$ cat config.mk
export PLATFORM = ihp-sg13g2
export DESIGN_NAME = shift_left_64_pipe
export DESIGN_NICKNAME = d
export VERILOG_FILES = /design/src/rtl/shift_left_64_pipe.sv
export SDC_FILE = /design/constraint.sdc
export NUM_CORES = 1
export LEC_CHECK = 0
export BUFFER_PORTS_ARGS = -buffer_cell sg13g2_buf_2
export CAP_MARGIN = 20
export CORE_MARGIN = 20
export CORE_UTILIZATION = 35
export CTS_BUF_LIST = sg13g2_buf_16
export DETAILED_ROUTE_END_ITERATION = 10
export GPL_TIMING_DRIVEN = 1
export SYNTH_ARGS = -nofsm -noshare
export SYNTH_HDL_FRONTEND = slang
export SYNTH_SLANG_ARGS = --single-unit
$ cat constraint.sdc
create_clock -name clk -period 1.75 [get_ports clk]
set_input_delay 0 -clock clk [delete_from_list [all_inputs] [get_ports clk]]
set_output_delay 0 -clock clk [all_outputs]
set_load 0.05 [all_outputs]
$ cat src/rtl/shift_left_64_pipe.sv
// shift_left_64_pipe: pipelined logical left shifter, out = a << b.
// Matches the latency of the companion right shifter (7 enabled edges) so SHL and SHR
// results write back in order.
//
// Ports:
//   clk          rising-edge clock
//   rst_n        asynchronous active-low reset; clears every stage and the output
//   en_i         pipeline advance enable; 0 freezes all stage registers
//   in_valid_i   a_i/b_i carry a real operation this cycle
//   a_i          operand to shift
//   b_i          shift amount, full width; any value >= WIDTH gives 0
//   out_valid_o  out_o holds a completed result
//   out_o        registered result
//
// Structure: stage 0 captures the operand (zeroed if b_i >= WIDTH) and the low shift
// bits; stage k applies a shift of 2^(SHAMT_W-k) when that shift bit is set, largest
// first. The last stage drives the outputs directly.
module shift_left_64_pipe #(
  parameter int unsigned WIDTH   = 64,
  parameter int unsigned SHAMT_W = 6
) (
  input  logic             clk,
  input  logic             rst_n,
  input  logic             en_i,
  input  logic             in_valid_i,
  input  logic [WIDTH-1:0] a_i,
  input  logic [WIDTH-1:0] b_i,
  output logic             out_valid_o,
  output logic [WIDTH-1:0] out_o
);

  // Stage 0..SHAMT_W data and valid; shift amount only needed up to stage SHAMT_W-1.
  logic [WIDTH-1:0]   data_d  [SHAMT_W+1];
  logic [WIDTH-1:0]   data_q  [SHAMT_W+1];
  logic               vld_d   [SHAMT_W+1];
  logic               vld_q   [SHAMT_W+1];
  logic [SHAMT_W-1:0] shamt_d [SHAMT_W];
  logic [SHAMT_W-1:0] shamt_q [SHAMT_W];

  logic ovf;

  // Any set bit above the low SHAMT_W bits means the shift amount is >= WIDTH.
  assign ovf = |b_i[WIDTH-1:SHAMT_W];

  assign data_d[0]  = ovf ? '0 : a_i;
  assign vld_d[0]   = in_valid_i;
  assign shamt_d[0] = b_i[SHAMT_W-1:0];

  for (genvar k = 1; k <= SHAMT_W; k++) begin : g_stage
    localparam int unsigned Amt = 2 ** (SHAMT_W - k);

    assign data_d[k] = shamt_q[k-1][SHAMT_W-k] ? (data_q[k-1] << Amt) : data_q[k-1];
    assign vld_d[k]  = vld_q[k-1];

    if (k < SHAMT_W) begin : g_shamt
      assign shamt_d[k] = shamt_q[k-1];
    end
  end

  always_ff @(posedge clk or negedge rst_n) begin
    if (!rst_n) begin
      for (int i = 0; i <= SHAMT_W; i++) begin
        data_q[i] <= '0;
        vld_q[i]  <= 1'b0;
      end
      for (int i = 0; i < SHAMT_W; i++) begin
        shamt_q[i] <= '0;
      end
    end else if (en_i) begin
      for (int i = 0; i <= SHAMT_W; i++) begin
        data_q[i] <= data_d[i];
        vld_q[i]  <= vld_d[i];
      end
      for (int i = 0; i < SHAMT_W; i++) begin
        shamt_q[i] <= shamt_d[i];
      end
    end
  end

  assign out_o       = data_q[SHAMT_W];
  assign out_valid_o = vld_q[SHAMT_W];

endmodule

$ cat ihp-sg13g2_excerpts/config.mk
# From ihp-sg13g2/config.mk (excerpt)
# A value set with ?= is a default, which the design's own settings replace.
export DONT_USE_CELLS += \
sg13g2_lgcp_1 \
sg13g2_sighold \
sg13g2_slgcp_1 \
sg13g2_dfrbp_2
export IO_PLACER_V ?= Metal2
export IO_PLACER_H ?= Metal3
export CORE_MARGIN ?= 17.5
export PLACE_DENSITY ?= 0.65
export MIN_ROUTING_LAYER    ?= Metal2
export MAX_ROUTING_LAYER    ?= Metal5
$ cat ihp-sg13g2_excerpts/tech.lef
# From ihp-sg13g2/lef/sg13g2_tech.lef (excerpt)
LAYER Metal2
  TYPE ROUTING ;
  DIRECTION VERTICAL ;
  PITCH 0.48 ;
  WIDTH 0.20 ;
END Metal2
LAYER Metal3
  TYPE ROUTING ;
  DIRECTION HORIZONTAL ;
  PITCH 0.42 ;
  WIDTH 0.20 ;
END Metal3
LAYER Metal4
  TYPE ROUTING ;
  DIRECTION VERTICAL ;
  PITCH 0.48 ;
  WIDTH 0.20 ;
END Metal4
LAYER Metal5
  TYPE ROUTING ;
  DIRECTION HORIZONTAL ;
  PITCH 0.42 ;
  WIDTH 0.20 ;
END Metal5
# From ihp-sg13g2/lef/sg13g2_stdcell.lef (excerpt)
SITE CoreSite
  CLASS CORE ;
  SIZE 0.48 BY 3.78 ;
END CoreSite
$ cat ihp-sg13g2_excerpts/setRC.tcl
# From ihp-sg13g2/setRC.tcl (excerpt)
# kohm/um and pF/um, for estimates until the routed wires are extracted.
set_layer_rc -layer Metal2 -resistance 2.53519E-03 -capacitance 1.69121E-04
set_layer_rc -layer Metal3 -resistance 1.54329E-03 -capacitance 1.82832E-04
set_layer_rc -layer Metal4 -resistance 6.31424E-04 -capacitance 1.66454E-04
set_layer_rc -layer Metal5 -resistance 6.84051E-04 -capacitance 8.57431E-05
set_wire_rc -signal -resistance 2.07259E-03 -capacitance 1.73072E-04
set_wire_rc -clock -resistance 2.48603E-03 -capacitance 1.44812E-04
$ cat ihp-sg13g2_excerpts/cells.lib
/* Excerpt of the cell library that the flow read, with its values unchanged. Cells: for some kinds
   of gate, the type with the most total area after synthesis. Some cells of the worst setup path
   after layout are included. Some of that path's arcs have their delay table, with only the index
   points near the path's slews and loads. Where several tables fit an arc's edges, the slowest sets
   its delay; tables that set no delay on this path are left out. Other cells, attributes and tables
   are omitted. */
/* ihp-sg13g2/lib/sg13g2_stdcell_typ_1p20V_25C.lib */
library (sg13g2_stdcell_typ_1p20V_25C) {
  delay_model : table_lookup;
  capacitive_load_unit (1,pf);
  leakage_power_unit : "1pW";
  time_unit : "1ns";
  voltage_unit : "1V";
  input_threshold_pct_fall : 50;
  input_threshold_pct_rise : 50;
  nom_temperature : 25;
  nom_voltage : 1.2;
  output_threshold_pct_fall : 50;
  output_threshold_pct_rise : 50;
  slew_lower_threshold_pct_fall : 20;
  slew_lower_threshold_pct_rise : 20;
  slew_upper_threshold_pct_fall : 80;
  slew_upper_threshold_pct_rise : 80;
  operating_conditions (sg13g2_stdcell_typ_1p20V_25C) {
    process : 1;
    temperature : 25;
    voltage : 1.2;
  }
  lu_table_template (TIMING_DELAY_7x7ds1) {
    variable_1 : input_net_transition;
    variable_2 : total_output_net_capacitance;
  }
  cell (sg13g2_a21oi_1) {
    area : 9.072;
    cell_leakage_power : 114.477;
    pin (Y) {
      direction : "output";
      function : "!((A1*A2)+B1)";
    }
    pin (A1) {
      direction : "input";
      capacitance : 0.00301392;
      rise_capacitance : 0.00298592;
      fall_capacitance : 0.00304192;
    }
    pin (A2) {
      direction : "input";
      capacitance : 0.00304949;
      rise_capacitance : 0.00309582;
      fall_capacitance : 0.00300316;
    }
    pin (B1) {
      direction : "input";
      capacitance : 0.00287829;
      rise_capacitance : 0.0029488;
      fall_capacitance : 0.00280779;
    }
  }
  cell (sg13g2_buf_1) {
    area : 7.2576;
    pin (X) {
      direction : "output";
      function : "A";
      timing () {
        related_pin : "A";
        timing_sense : positive_unate;
        timing_type : combinational;
        cell_rise (TIMING_DELAY_7x7ds1) {
          index_1 ("0.0186, 0.0966, 0.174, 0.3294");
          index_2 ("0.001, 0.0234, 0.039, 0.0648");
          values ( \
            "0.0497009, 0.115315, 0.158891, 0.230819", \
            "0.0829743, 0.149228, 0.192875, 0.26469", \
            "0.103788, 0.170779, 0.214343, 0.286279", \
            "0.132908, 0.202704, 0.246186, 0.317797" \
          );
        }
      }
    }
    pin (A) {
      direction : "input";
      capacitance : 0.00226339;
      rise_capacitance : 0.00229273;
      fall_capacitance : 0.00223405;
    }
  }
  cell (sg13g2_dfrbpq_1) {
    area : 48.9888;
    cell_leakage_power : 510.516;
    pin (Q) {
      direction : "output";
      function : "IQ";
    }
    pin (CLK) {
      direction : "input";
      capacitance : 0.00276968;
      rise_capacitance : 0.00296935;
      fall_capacitance : 0.00253673;
    }
    pin (D) {
      direction : "input";
      capacitance : 0.00141962;
      rise_capacitance : 0.00140953;
      fall_capacitance : 0.00142972;
    }
    pin (RESET_B) {
      direction : "input";
      capacitance : 0.00508666;
      rise_capacitance : 0.00509659;
      fall_capacitance : 0.00507838;
    }
    ff (IQ,IQN) {
      clear : "RESET_B'";
      clocked_on : "CLK";
      next_state : "D";
    }
  }
  cell (sg13g2_dlygate4sd3_1) {
    area : 16.3296;
    pin (X) {
      direction : "output";
      function : "A";
      timing () {
        related_pin : "A";
        timing_sense : positive_unate;
        timing_type : combinational;
        cell_fall (TIMING_DELAY_7x7ds1) {
          index_1 ("0.0186, 0.0966");
          index_2 ("0.001, 0.0234");
          values ( \
            "0.35893, 0.437052", \
            "0.402075, 0.480173" \
          );
        }
      }
    }
    pin (A) {
      direction : "input";
      capacitance : 0.00150175;
      rise_capacitance : 0.00148316;
      fall_capacitance : 0.00152035;
    }
  }
  cell (sg13g2_mux2_1) {
    area : 18.144;
    cell_leakage_power : 246.339;
    pin (X) {
      direction : "output";
      function : "(!S*A0)+(S*A1)";
    }
    pin (A0) {
      direction : "input";
      capacitance : 0.00278055;
      rise_capacitance : 0.00282301;
      fall_capacitance : 0.00273808;
    }
    pin (A1) {
      direction : "input";
      capacitance : 0.00288461;
      rise_capacitance : 0.0029269;
      fall_capacitance : 0.00284232;
    }
    pin (S) {
      direction : "input";
      capacitance : 0.00505031;
      rise_capacitance : 0.00509659;
      fall_capacitance : 0.00500403;
    }
  }
  cell (sg13g2_nand2b_1) {
    area : 9.072;
    pin (Y) {
      direction : "output";
      function : "!(!A_N*B)";
      timing () {
        related_pin : "A_N";
        timing_sense : positive_unate;
        timing_type : combinational;
        cell_rise (TIMING_DELAY_7x7ds1) {
          index_1 ("0.0966, 0.174");
          index_2 ("0.001, 0.0234, 0.039");
          values ( \
            "0.0854411, 0.151485, 0.195193", \
            "0.106475, 0.173123, 0.216762" \
          );
        }
      }
    }
    pin (A_N) {
      direction : "input";
      capacitance : 0.00224218;
      rise_capacitance : 0.0022721;
      fall_capacitance : 0.00221226;
    }
    pin (B) {
      direction : "input";
      capacitance : 0.00302537;
      rise_capacitance : 0.00314371;
      fall_capacitance : 0.00290704;
    }
  }
  cell (sg13g2_nor2b_1) {
    area : 9.072;
    cell_leakage_power : 130.258;
    pin (Y) {
      direction : "output";
      function : "!(A+!B_N)";
    }
    pin (A) {
      direction : "input";
      capacitance : 0.00292348;
      rise_capacitance : 0.00299738;
      fall_capacitance : 0.00284958;
    }
    pin (B_N) {
      direction : "input";
      capacitance : 0.00226593;
      rise_capacitance : 0.00229613;
      fall_capacitance : 0.00223574;
    }
  }
  cell (sg13g2_o21ai_1) {
    area : 9.072;
    pin (Y) {
      direction : "output";
      function : "!((A1+A2)*B1)";
      timing () {
        related_pin : "B1";
        timing_sense : negative_unate;
        timing_type : combinational;
        when : "(!A1 * A2)";
        cell_fall (TIMING_DELAY_7x7ds1) {
          index_1 ("0.0186, 0.0966, 0.174");
          index_2 ("0.001, 0.0234");
          values ( \
            "0.0305325, 0.125421", \
            "0.0513187, 0.164905", \
            "0.0623565, 0.198658" \
          );
        }
      }
    }
    pin (A1) {
      direction : "input";
      capacitance : 0.00337155;
      rise_capacitance : 0.00346418;
      fall_capacitance : 0.00327892;
    }
    pin (A2) {
      direction : "input";
      capacitance : 0.0033406;
      rise_capacitance : 0.00352754;
      fall_capacitance : 0.00315366;
    }
    pin (B1) {
      direction : "input";
      capacitance : 0.00320963;
      rise_capacitance : 0.00329962;
      fall_capacitance : 0.00311964;
    }
  }
}
=== After elaboration in Yosys (flattened, before gate mapping) ===
Cells that the tools add are included.

* Register bits: 476
* Latch bits: 0
* Bits in writable memories: 0
* ROM bits: 0
* Input bits: 132
* Output and inout port bits: 65
* Logic and storage cells: 28
* Memories: 0

* Add/sub/neg operators: 0
* Multiply operators: 0
* Divide/modulo/power cells: 0
* $lt $le $gt $ge: 0
* Eq/ne operators: 0
* Shifts and indexed selects: 0
* Multiplexer cells: 7
* Bitwise operators: 0
* Reduce and logical (&&, ||, !) cells: 1

{| class="wikitable"
|+ Operator list
! cell !! count
|-
| 64-bit 2-to-1 mux || 7
|-
| 58-bit OR reduction || 1
|}

=== Longest topological paths before layout ===
* Word-level depth: 2
* Gate-level depth with buffers: 7
* Gate-level depth less buffers: 4

=== Worst setup path before layout ===
OpenSTA, ideal clock, no wires.

* Path type: input to register
* From: input port b_i[35]
* To: register data_q[387] (netlist name)
* Library setup time: 129 ps
* Arrival: 748 ps
* Required time: 1621 ps
* Slack: 873 ps
* Stages on the path: 6
* Path buffers: 2
* Cells stage by stage: nor4_2 -> and4_1 -> nand4_1 -> buf_8 -> buf_16 -> o21ai_1

* Longest elaborated chain between the ends: 2

{| class="wikitable"
|+ RTL lines
! item !! RTL line !! source
|-
| start: declaration || 27 || <nowiki>input logic [WIDTH-1:0] b_i,</nowiki>
|-
| 58-bit OR reduction || 43 || <nowiki>assign ovf = |b_i[WIDTH-1:SHAMT_W];</nowiki>
|-
| 64-bit 2-to-1 mux || 45 || <nowiki>assign data_d[0] = ovf ? '0 : a_i;</nowiki>
|-
| end signal: indexed assignment || 71 || <nowiki>data_q[i] <= data_d[i];</nowiki>
|-
| end: declaration || 34 || <nowiki>logic [WIDTH-1:0] data_q [SHAMT_W+1];</nowiki>
|}

No other way between the ends.
A chain may end at the register's enable or synchronous reset.

=== Use of the excerpt's cells after synthesis ===
{| class="wikitable"
|+ Cells by type
! cell type !! count !! total area (um^2)
|-
| dfrbpq_1 || 476 || 23318.7
|-
| a21oi_1 || 642 || 5824.2
|-
| nor2b_1 || 384 || 3483.6
|-
| mux2_1 || 91 || 1651.1
|-
| buf_1 || 154 || 1117.7
|-
| nand2b_1 || 65 || 589.7
|-
| o21ai_1 || 64 || 580.6
|-
| other types (12) || 584 || 5367.0
|-
| all cells || 2460 || 41932.6
|}

=== Cell delays on the worst setup path of the routed design ===
Extracted parasitics: loads include the wires, and delays are computed at the effective capacitance, not at the whole load.

* Path type: input to register
* Input arrival: 0.0000 ns

{| class="wikitable"
|+ Arc by arc
! cell type !! timing arc !! edge in and out !! input wire delay (ns) !! input transition (ns) !! fanout !! output load (pF) !! cell delay (ns) !! output arrival (ns)
|-
| buf_2 || A->X || rise->rise || 0.0000 || 0.0001 || 5 || 0.0597 || 0.1334 || 0.1334
|-
| buf_1 || A->X || rise->rise || 0.0031 || 0.1281 || 5 || 0.0200 || 0.1476 || 0.2841
|-
| buf_1 || A->X || rise->rise || 0.0004 || 0.0899 || 8 || 0.0440 || 0.2030 || 0.4875
|-
| buf_1 || A->X || rise->rise || 0.0014 || 0.1840 || 6 || 0.0222 || 0.1689 || 0.6577
|-
| buf_1 || A->X || rise->rise || 0.0004 || 0.0989 || 7 || 0.0276 || 0.1613 || 0.8193
|-
| buf_1 || A->X || rise->rise || 0.0005 || 0.1186 || 5 || 0.0174 || 0.1372 || 0.9571
|-
| buf_1 || A->X || rise->rise || 0.0003 || 0.0796 || 8 || 0.0309 || 0.1624 || 1.1198
|-
| nand2b_1 || A_N->Y || rise->rise || 0.0005 || 0.1317 || 1 || 0.0041 || 0.1040 || 1.2244
|-
| o21ai_1 || B1->Y || rise->fall || 0.0000 || 0.0350 || 1 || 0.0028 || 0.0429 || 1.2673
|-
| dlygate4sd3_1 || A->X || fall->fall || 0.0000 || 0.0382 || 1 || 0.0040 || 0.3803 || 1.6476
|}

* Arrival: 1.6476 ns
* Required time: 1.9431 ns
* Slack: 0.2955 ns

==> results.ini <==
[outcome]
outcome = finished with violations
violations = max-fanout violations

[placement]
routabilityCongestion = 0.5579
dp_cells = 2797
portBuffers = 196
dpl.hpwl_um = 61620
place_area_sq_um = 44200

[die]
start_util = 0.3567
die_w_um = 386.1
tap_cells = 0
ios = 197
die_h_um = 386.1
core-area_sq_um = 117600
dieArea_sq_um = 149100
rows = 90

[finish]
final_area_sq_um = 49090
regArea_sq_um = 23320
multi_input_area_sq_um = 16050
antenna_cells = 0
nets = 3082
synthToLayoutAreaGrowth_pct = 17.07
fillers = 6922
fin_cells = 2953
layout-drive-gt1-share = 0.1043

[logic_synthesis]
synth-xor-area-share = 0
syn-num-nets = 2592
synthSimpleGateAreaFrac = 0.1906
ys_seq_elements = 476
seq_area_frac_synth = 0.5561
synth_comb_area_leader = simple AND/OR/NAND/NOR gates
netlist_area_sq_um = 41930
synth.area.mux_share = 0.03938
post_synth.cell_area_avg_sq_um = 17.05
synthDistinctLibCells = 19
synth_warnings = 1
synth-compound-area-share = 0.1527
synthCells = 2460

[timing]
skew_ns = 0.009320
fin_crit_ns = 1.455
drv_fanout = 1
timing.fmax_ghz = 0.6875
totalNegativeSetupSlack_ns = 0
final.period_utilization = 0.8312
hold_viol = 0
maxSlewHeadroom = 0.9095
worstMarginPinSlew_ns = 0.2269
slew_viol_final = 0
rsz0062_at_grt = no
finalSetupViolations = 0

[route]
wire_per_inst_um = 27.00
route.vias.total = 18107
ant_nets = 0
drtPass1Iterations = 4
drc = 0
vias_per_cell = 6.132
wirelength_um = 79720
drt_iter0_markers = 784

[clock_tree]
cts-htree-levels = 4
postCtsSetupBuffers = 0
cts_tree = done
cts_buffer_depth = 3
clkSinkCount = 476
cts-root-buf = buf_16
cts_resized = 0
clock_latency_ns = 0.32
clkSlewWorstSetupHoldPaths_ns = 0.02
cts_buffers = 77

[critical_path]
worstSetupStartpoint = en_i
slowest_stage = dlygate4sd3_1
cp-end-kind = flop
crit_path_frequent_cell = buf_1
crit_path_cell_trace = buf_2 > buf_1 > buf_1 > buf_1 > buf_1 > buf_1 > buf_1 > nand2b_1 > o21ai_1 > dlygate4sd3_1
reg2reg_from = shamt_d[1]
critical_path_class = in -> reg
cpPeakStageDelay_ns = 0.38
critPathMaxFanout = 8
cp.arrival_ns = 1.65
start_kind = input pin
worstPathRequired_ns = 1.94

[job]
drv_cap = 0

[global_routing]
antenna_found_initial = 0
grt_pass1_wl_um = 126500
grtUsageTotal = 0.06913
grt_overflow = 0
grt_max_degree = 17
grt_pass1_vias = 19383

[worst_hold_path]
hp-start = b_i[27]
hp-class = in -> reg

[power_and_ir_drop]
irDropWorstVdd_v = 0.009339
leakage_nw = 4624
pwr_density_cell_nw_per_um2 = 655.4

flip-flops by register name, indices dropped and copies added (netlist names):
signal	flops
shamt_d	20
vld_d	6
out_valid_o	1
out_o	64
shamt_q	1
data_q	384
synth_stat cells, drive strengths merged:
master | number | share of area
and4 | 1 | 0.00035
nand4 | 65 | 0.017
nor2 | 321 | 0.056
nor3 | 1 | 0.00039
nor2b | 384 | 0.083
a21oi | 642 | 0.14
and2 | 67 | 0.014
o21ai | 64 | 0.014
mux2 | 91 | 0.039
nor4 | 13 | 0.0055
buf | 269 | 0.061
nand2b | 65 | 0.014
dfrbpq | 476 | 0.56
or4 | 1 | 0.00035
metal layers:
metal | GRT usage | share of wire | routed length (um) | vias up
Metal1 | - | - | - | 9641
Metal2 | 0.1583 | 0.50 | 40250 | 8266
Metal3 | 0.1206 | 0.48 | 38340 | 198
Metal4 | 0.0009861 | 0.014 | 1119 | 2
Metal5 | 0 | 0.000088 | 7 | -
area by class of cell:
type | instances | area share
Sequential cell | 476 | 0.4750
Multi-Input combinational cell | 1715 | 0.3269
Timing Repair Buffer | 680 | 0.1230
Clock buffer | 81 | 0.07484
Clock inverter | 1 | 0.0002218
cells by family (layout without fill, tap and decap cells):
family	count (synthesis)	after routing
buffers and inverters	269	762
flip-flops	476	476
multiplexers	91	91
AND/OR/NAND/NOR	918	918
AO/OA/AOI/OAI	706	706
worst paths after layout:
| check | to | slack [ns] | cells after the start |
|---|---|---|---|
| setup / recovery | data_q[430] | 0.30 | 10 |
| hold / removal | data_q[397] | 0.04 | 5 |
| setup reg to reg | data_q[82] | 0.62 | 5 |
| hold reg to reg | data_q[443] | 0.28 | 2 |
| max in group asynchronous | data_q[446] | 1.00 | 4 |
| min in group asynchronous | data_q[205] | 0.12 | 2 |
through the flow:
step	setup slack, ns	util	hold slack, ns	power (W)
finish	0.2955	0.4175	0.04491	0.03217
global route	0.1322	0.4175	0.02454	0.03336
CTS	0.3219	0.4175	0.01005	0.03234
detailed placement	0.2084	0.3759	0.1955	0.02222
global placement	0.3081	0.3759	0.1941	0.02208
floorplan	0.8726	-	0.09701	0.02076
cell usage in the layout, fill, tap and decap left out:
master,count
dlygate4sd3_1,74
a21oi_1,642
and4_1,1
buf_16,81
nor4_1,5
nor2b_1,384
nor4_2,8
nand4_1,65
nor2_1,321
nand2b_1,65
buf_4,2
or4_1,1
buf_1,389
buf_8,2
and2_1,67
buf_2,213
inv_4,1
dfrbpq_1,476
mux2_1,91
o21ai_1,64
nor3_2,1
critical path, delay by kind of cell:
family | cells | cell delay [ns]
buffers and inverters | 8 | 1.49
AND/OR/NAND/NOR | 1 | 0.10
AO/OA/AOI/OAI | 1 | 0.04
repair_timing:
action                                  4_1_cts  5_1_grt
hold buffers                                 74        0
endpoints found under the hold margin        71        0
endpoints found under the setup margin        0        0
report_power, final:
group / total [W] / switching, W / internal, W
clock network: 0.00997 / 0.00325 / 0.00672
logic: 0.00470 / 0.00285 / 0.00186
registers: 0.0175 / 0.000788 / 0.0167
No activity file was read; power rests on OpenSTA's default activity.
